[config.mk]
export PLATFORM = asap7
export DESIGN_NAME = axis_maxpool_engine
export DESIGN_NICKNAME = d
export VERILOG_FILES = /design/src/rtl/maxpool_pkg.sv /design/src/rtl/maxpool_lane_max.sv /design/src/rtl/axis_maxpool_engine.sv
export SDC_FILE = /design/constraint.sdc
export NUM_CORES = 2
export LEC_CHECK = 0
export BUFFER_PORTS_ARGS = -buffer_cell BUFx2_ASAP7_75t_R
export CAP_MARGIN = 20
export CORE_ASPECT_RATIO = 0.6
export CORE_MARGIN = 1
export CORE_UTILIZATION = 50
export CORNER = TC
export DETAILED_ROUTE_END_ITERATION = 8
export PLACE_DENSITY = 0.7
export SLEW_MARGIN = 25
export SYNTH_ARGS = -nofsm -noshare
export SYNTH_HDL_FRONTEND = slang
export SYNTH_HIERARCHICAL = 1
export SYNTH_MINIMUM_KEEP_SIZE = 0
export SYNTH_SLANG_ARGS = --single-unit
[constraint.sdc]
# times in ps, capacitances in fF
create_clock -name aclk -period 2210 [get_ports aclk]
set_input_delay 663 -clock aclk [delete_from_list [all_inputs] [get_ports aclk]]
set_output_delay 663 -clock aclk [all_outputs]
set_load 5 [all_outputs]
[src/rtl/maxpool_pkg.sv]
// Shared constants and types for the int8 2x2 max-pool engine: cgu geometry,
// tuser bit positions and the pooling phase encoding.
package maxpool_pkg;

  localparam int UNITS          = 8;
  localparam int GROUPS         = 2;
  localparam int COPIES         = 2;
  localparam int WORD_WIDTH     = 8;
  localparam int BITS_CONV_CORE = 5;

  localparam int I_IS_3X3             = BITS_CONV_CORE + 0;
  localparam int I_MAXPOOL_IS_MAX     = BITS_CONV_CORE + 1;
  localparam int I_MAXPOOL_IS_NOT_MAX = BITS_CONV_CORE + 2;
  localparam int TUSER_WIDTH          = BITS_CONV_CORE + 3;

  localparam int N_WORDS    = COPIES * GROUPS * UNITS;
  localparam int DATA_WIDTH = N_WORDS * WORD_WIDTH;
  // One pooled word per vertical unit pair across every (copy, group).
  localparam int N_PAIRS    = COPIES * GROUPS * (UNITS / 2);

  typedef logic signed [WORD_WIDTH-1:0] word_t;

  typedef enum logic [1:0] {PH0, PH1, PH2, PH3} phase_t;

endpackage

[src/rtl/maxpool_lane_max.sv]
// Combinational signed max over N independent word pairs: y[i] = max(a[i], b[i]).
module maxpool_lane_max
  import maxpool_pkg::*;
#(
  parameter int N = N_PAIRS
) (
  input  logic [N*WORD_WIDTH-1:0] a_i,
  input  logic [N*WORD_WIDTH-1:0] b_i,
  output logic [N*WORD_WIDTH-1:0] y_o
);

  for (genvar i = 0; i < N; i++) begin : g_lane
    word_t a_w;
    word_t b_w;
    assign a_w = word_t'(a_i[i*WORD_WIDTH +: WORD_WIDTH]);
    assign b_w = word_t'(b_i[i*WORD_WIDTH +: WORD_WIDTH]);
    assign y_o[i*WORD_WIDTH +: WORD_WIDTH] = (a_w > b_w) ? a_w : b_w;
  end

endmodule

[src/rtl/axis_maxpool_engine.sv]
// AXI-Stream int8 2x2 max-pool (vertical = unit pairs, horizontal = beat pairs) with PASS bypass.
// Build option MAXPOOL_SKID_BUFFER_EN: registered s_axis_tready backed by a 2-entry output skid buffer.
module axis_maxpool_engine
  import maxpool_pkg::*;
(
  input  logic                   aclk,
  input  logic                   aresetn,
  input  logic                   s_axis_tvalid,
  output logic                   s_axis_tready,
  input  logic [DATA_WIDTH-1:0]  s_axis_tdata,
  input  logic [TUSER_WIDTH-1:0] s_axis_tuser,
  input  logic                   s_axis_tlast,
  output logic                   m_axis_tvalid,
  input  logic                   m_axis_tready,
  output logic [DATA_WIDTH-1:0]  m_axis_tdata,
  output logic [TUSER_WIDTH-1:0] m_axis_tuser,
  output logic                   m_axis_tlast
);

  localparam int HALF = UNITS / 2;
  localparam int PW   = N_PAIRS * WORD_WIDTH;

  phase_t                 phase_q, phase_d;
  logic [PW-1:0]          hreg_q, hreg_d, lo_q, lo_d;
  logic [PW-1:0]          x_even, x_odd, v, h_a, h_y, pool_lo, pool_hi;
  logic [DATA_WIDTH-1:0]  pool_data, new_data;
  logic                   accept, is_pool, emit, load_new;

  logic                   out_valid_q, out_last_q;
  logic [DATA_WIDTH-1:0]  out_data_q;
  logic [TUSER_WIDTH-1:0] out_user_q;

  // tdata holds unit 0 of (copy 0, group 0) in the MSB word; pair vectors are LSB-first.
  for (genvar cg = 0; cg < COPIES * GROUPS; cg++) begin : g_cg
    for (genvar k = 0; k < HALF; k++) begin : g_k
      localparam int P = cg * HALF + k;
      localparam int E = cg * UNITS + 2 * k;
      assign x_even[P*WORD_WIDTH +: WORD_WIDTH] = s_axis_tdata[(N_WORDS-1-E)*WORD_WIDTH +: WORD_WIDTH];
      assign x_odd[P*WORD_WIDTH +: WORD_WIDTH]  = s_axis_tdata[(N_WORDS-2-E)*WORD_WIDTH +: WORD_WIDTH];
      assign pool_data[(N_WORDS-1-(cg*UNITS+k))*WORD_WIDTH +: WORD_WIDTH]      = pool_lo[P*WORD_WIDTH +: WORD_WIDTH];
      assign pool_data[(N_WORDS-1-(cg*UNITS+HALF+k))*WORD_WIDTH +: WORD_WIDTH] = pool_hi[P*WORD_WIDTH +: WORD_WIDTH];
    end
  end

  maxpool_lane_max #(.N(N_PAIRS)) u_vert (
    .a_i (x_even),
    .b_i (x_odd),
    .y_o (v)
  );

  // On an opening beat (PH0/PH2) the horizontal pair degenerates to max(v, v),
  // which is exactly how a tlast there closes the window.
  assign h_a = (phase_q == PH1 || phase_q == PH3) ? hreg_q : v;

  maxpool_lane_max #(.N(N_PAIRS)) u_horz (
    .a_i (h_a),
    .b_i (v),
    .y_o (h_y)
  );

  assign pool_lo  = (phase_q == PH2 || phase_q == PH3) ? lo_q : h_y;
  assign pool_hi  = (phase_q == PH2 || phase_q == PH3) ? h_y  : '0;
  assign is_pool  = s_axis_tuser[I_MAXPOOL_IS_MAX];
  assign new_data = is_pool ? pool_data : s_axis_tdata;
  assign accept   = s_axis_tvalid && s_axis_tready;
  assign load_new = accept && emit;

  always_comb begin
    phase_d = phase_q;
    hreg_d  = hreg_q;
    lo_d    = lo_q;
    emit    = 1'b0;
    if (accept) begin
      if (!is_pool) begin
        emit    = 1'b1;
        phase_d = PH0;
      end else begin
        unique case (phase_q)
          PH0: if (s_axis_tlast) emit = 1'b1;
               else begin hreg_d = v; phase_d = PH1; end
          PH1: if (s_axis_tlast) begin emit = 1'b1; phase_d = PH0; end
               else begin lo_d = h_y; phase_d = PH2; end
          PH2: if (s_axis_tlast) begin emit = 1'b1; phase_d = PH0; end
               else begin hreg_d = v; phase_d = PH3; end
          PH3: begin emit = 1'b1; phase_d = PH0; end
        endcase
      end
    end
  end

  always_ff @(posedge aclk) begin
    if (aresetn) begin
      phase_q <= PH0;
      hreg_q  <= '0;
      lo_q    <= '0;
    end else begin
      phase_q <= phase_d;
      hreg_q  <= hreg_d;
      lo_q    <= lo_d;
    end
  end

  // Handshake: a beat moves on a port only in a cycle where valid && ready; a
  // presented output (valid, data, user, last) holds unchanged until taken.
`ifdef MAXPOOL_SKID_BUFFER_EN
  logic                   ready_q, sk_valid_q, sk_last_q;
  logic [DATA_WIDTH-1:0]  sk_data_q;
  logic [TUSER_WIDTH-1:0] sk_user_q;

  assign s_axis_tready = ready_q;

  always_ff @(posedge aclk) begin
    if (aresetn) begin
      ready_q     <= 1'b1;
      sk_valid_q  <= 1'b0;
      sk_data_q   <= '0;
      sk_user_q   <= '0;
      sk_last_q   <= 1'b0;
      out_valid_q <= 1'b0;
      out_data_q  <= '0;
      out_user_q  <= '0;
      out_last_q  <= 1'b0;
    end else if (sk_valid_q) begin
      // Skid full means ready_q is low, so no new result can arrive this cycle.
      if (m_axis_tready) begin
        out_data_q <= sk_data_q;
        out_user_q <= sk_user_q;
        out_last_q <= sk_last_q;
        sk_valid_q <= 1'b0;
        ready_q    <= 1'b1;
      end
    end else if (!out_valid_q || m_axis_tready) begin
      out_valid_q <= load_new;
      if (load_new) begin
        out_data_q <= new_data;
        out_user_q <= s_axis_tuser;
        out_last_q <= s_axis_tlast;
      end
    end else if (load_new) begin
      sk_data_q  <= new_data;
      sk_user_q  <= s_axis_tuser;
      sk_last_q  <= s_axis_tlast;
      sk_valid_q <= 1'b1;
      ready_q    <= 1'b0;
    end
  end
`else
  assign s_axis_tready = m_axis_tready || !out_valid_q;

  always_ff @(posedge aclk) begin
    if (aresetn) begin
      out_valid_q <= 1'b0;
      out_data_q  <= '0;
      out_user_q  <= '0;
      out_last_q  <= 1'b0;
    end else if (!out_valid_q || m_axis_tready) begin
      out_valid_q <= load_new;
      if (load_new) begin
        out_data_q <= new_data;
        out_user_q <= s_axis_tuser;
        out_last_q <= s_axis_tlast;
      end
    end
  end
`endif

  assign m_axis_tvalid = out_valid_q;
  assign m_axis_tdata  = out_data_q;
  assign m_axis_tuser  = out_user_q;
  assign m_axis_tlast  = out_last_q;

endmodule

# Word level (Yosys, flattened, before mapping)
# Index checks and enable logic that the tools add are counted.
dict set report word_totals {
  register_bits 524
  latchBits 0
  ram_bits 0
  mem_bits_ro 0
  in_bits 269
  word_cells 102
  memories 0
}
dict set report op_classes {
  n_addsub 0
  mul 0
  div 0
  order_cmp 32
  n_eq_ne 4
  n_shift 0
  muxes 45
  bitwise 1
  n_reduce_logical 13
}
# operator count
set op_table {}
lappend op_table {{$mux 128} 3}
lappend op_table {{$gt 8x8->1} 32}
lappend op_table {{$mux 256} 1}
lappend op_table {{$mux 8} 32}
lappend op_table {{$mux 2} 4}
lappend op_table {{$pmux 2 s4} 1}
lappend op_table {{$reduce_and 4->1} 2}
lappend op_table {{$eq 2x2->1 const B} 2}
lappend op_table {{$reduce_and 2->1} 2}
lappend op_table {{$logic_or 1x1->1} 3}
lappend op_table {{$mux 1} 3}
lappend op_table {{$ne 3x3->1 const B} 1}
lappend op_table {{$reduce_or 3->1} 1}
lappend op_table {{$eq 2x1->1 const B} 1}
lappend op_table {{$logic_and 1x1->1} 2}
lappend op_table {{$logic_not 2->1} 1}
lappend op_table {{$pmux 1 s2} 1}
lappend op_table {{$reduce_or 2->1} 1}
lappend op_table {{$logic_not 1->1} 1}
lappend op_table {{$not 1->1} 1}

# Longest topological paths before layout
dict set report depth {
  depth_word 7
  ltp_mapped 18
  depth_no_buf 16
}

# Modules after synthesis
# The synthesis kept the hierarchy.
# mod n_inst cells_each area_each_um2 seq_area_each_um2
set modules_own_cells {}
lappend modules_own_cells {axis_maxpool_engine 1 3046 398.953 152.798}
lappend modules_own_cells {maxpool_lane_max 2 864 86.182 0.000}

# Worst setup path after synthesis
# No wires, ideal clock.
dict set report synth_path {
  kind {input -> output}
  startpoint {input m_axis_tready}
  endpoint {output s_axis_tready}
  arrival_time_ps 710.8
  required_time_ps 1547.0
  setup_slack_ps 836.2
  path_stages 2
  cell_sequence {OR2x2 BUFx2}
}
dict set report synth_between {
  elab_chain_len 1
}
# item line_no
set synth_rtl {}
lappend synth_rtl {{from (decl)} axis_maxpool_engine.sv:14} ;# input logic m_axis_tready,
lappend synth_rtl {{$logic_or 1x1->1} axis_maxpool_engine.sv:148} ;# assign s_axis_tready = m_axis_tready || !out_valid_q;
lappend synth_rtl {{to (decl)} axis_maxpool_engine.sv:9} ;# output logic s_axis_tready,
# Every way passes these cells.

# Worst setup path in the final report
# Same ends and word-level chain as after synthesis.

==> metrics.cfg <==
[floorplanning]
floorplan.die_area_um2=1290
die_h_um=28.2
core_um2=1130
start_util_pct=50.6
die_x_um=45.6
std_cell_rows=96
io_pins=536

[clocking]
htree_levels=1
cts_resized=0
cts_hold_buf=0
cts_setup_buffers=0
clockBufferDepth=3
cts_root_buf=BUFx16f
numCtsBuffers=29
cts_sinks=524
cts.clk_slew.worst_paths_ps=19
clk_latency_ps=93
tritoncts=done

[sta]
clock_skew_ps=11.5
finalMaxSlewViolations=0
setup_violations=0
slew_headroom_pct=17.0
rsz0062_at_grt=no
worst_pin_slew_ps=266
setup_tns_ps=0
timing.final.crit_share_pct=63.3
fmax_mhz=715
layout_setup_ws_ps=812
min_period_ps=1398
finalHoldViolations=0

[setup_path]
crit_type=primary input to primary output
critical_path.max_fanout=2
rr_worst_depth=16
cp_data_arrival_time_ps=735
end_kind=primary output
critPathLaunchType=primary input
crit_required_ps=1547

[logic_synthesis]
syn_area_um2=571
synth_cells=4774
synthArstFlopShare_pct=0
ys_seq_area_share_pct=26.7
synth.avg_cell_area_um2=0.120
synth_nets=5043
synth_flop_cell=DFFHQNx1
synth.distinct_cells=46
ys_warn_count=34
yosys.area.top_type=DFFHQNx1
synth_area_leaders=DFFHQNx1, OA211x2, NAND2x1
synth_top_area_share_pct=26.7
yosys_register_bits=524

[status]
run_status=finished, final reports clean

[detailed_routing]
drtAntennaViolNets=0
drtIter0Drc=1354
wl_m4_um=1830
vias=45400
wl_m2_um=6160
wl_per_cell_um=2.78
wl_m3_um=5980
firstDrtPassIters=4
drcViolationCount=0
routed_via_density=8.57
drt_wl_total_um=14700

[worst_hold_path]
hold_class=flip-flop to flip-flop
holdPathStages=1

[placement]
portBuffers=535
dp_hpwl_um=10800
dp_cells=5224
finalWeightedCongestion=0.608
pre_cts_slack_ps=812

[global_routing]
grt_use_total_pct=13.0
grt_pass1_vias=38400
grt_max_degree=142
gr-total-overflow=0
grt_first_pass_wirelength_um=21700

[layout]
multi_input_area_um2=359
final_net_count=5304
num_antenna_cells=0
area_delta_synth_final_pct=7.99
drive_gt1_share_pct=42.7
fillers=5904
stdcell_count=5298
ff_latch_area_um2=153

[power_and_ir_drop]
peakVddDrop_uv=1150
p_leak_uw=0.540
pwr_density_cell_nw_per_um2=1570

[run]
drv_cap=0

==> cells in the mapped netlist, types with 123 or more instances <==
master and n:
XNOR2x2 132, NAND2x1 689, AOI21x1 147, DFFHQNx1 524, OAI21x1 127, OA31x2 138, INVx1 686, AND3x1 161
AND2x2 186, OA211x2 603, OA21x2 267, AO21x1 219, OR4x1 123, BUFx2 261
==> worst paths after layout <==
path,endpoint,start,slack (ps)
setup / recovery,s_axis_tready,m_axis_tready,812
hold / removal,m_axis_tuser[6],m_axis_tuser[6],58
setup reg to reg,m_axis_tdata[205],phase_q[0],1488
hold reg to reg,m_axis_tuser[6],m_axis_tuser[6],58
==> report_power, final <==
group          internal [uW]  switching (uW)  leakage [uW]
Combinational            170             211         0.397
Clock                    160             109        0.0262
Sequential               304            13.2         0.117
Total                    634             333         0.540
==> metal layers <==
metal,vias to the layer above,track usage (%)
M7,-,0
M2,24800,34.8
M4,520,4.15
M5,2,3.76
M3,3029,21.7
M1,17100,-
M6,0,0
==> logic make-up (layout without fill, tap and decap cells) <==
kind of cell / Yosys count / after routing / synth area share (%)
xor gates and xnor gates: 168 / 168 / 4.72
and+or+nand+nor: 1314 / 1314 / 21.0
AOI/OAI and AO/OA: 1712 / 1712 / 36.7
adders and majority gates: 14 / 14 / 0.322
DFF: 524 / 524 / 26.7
buffers and inverters: 1042 / 1325 / 10.5
==> state kept, by name (all words and copies together) (netlist names) <==
| signal | flops |
|---|---|
| hreg_q | 128 |
| lo_q | 128 |
| m_axis_tdata | 256 |
| m_axis_tlast | 1 |
| m_axis_tuser | 8 |
| m_axis_tvalid | 1 |
| phase_q | 2 |
==> final cells by class <==
type                            instances  area share [%]
Clock buffer                           45            2.54
Sequential cell                       524            24.8
Multi-Input combinational cell       3208            58.1
Tap cell                              241            1.14
Clock inverter                          8           0.274
Timing Repair Buffer                  584            8.21
Inverter                              688            4.92
==> per-stage QoR <==
| stage | utilization (%) | power, uW | instance area (um2) | hold WS [ps] |
|---|---|---|---|---|
| CTS | 53.9 | 965 | 609 | 59.0 |
| detailed placement | 52.3 | 702 | 591 | 58.3 |
| finish | 54.6 | 968 | 617 | 58.3 |
| floorplan | - | 639 | 571 | 56.0 |
| global placement | 52.3 | 700 | 591 | 58.0 |
| global route | 54.6 | 993 | 617 | 61.5 |
==> critical path: stages <==
cell and delay [ps]:
BUFx2 17, OR2x2 25, BUFx2 28
==> cells in the final DEF (no fill, tap or decap), types with 127 or more instances in the layout <==
cell type	n
NAND2x1	689
AOI21x1	147
AND2x2	186
AO21x1	219
INVx1	684
OA21x2	267
OA31x2	138
XNOR2x2	132
BUFx2	535
OA211x2	603
AND3x1	161
DFFHQNx1	524
OAI21x1	127
(Power assumes the default switching activity.)
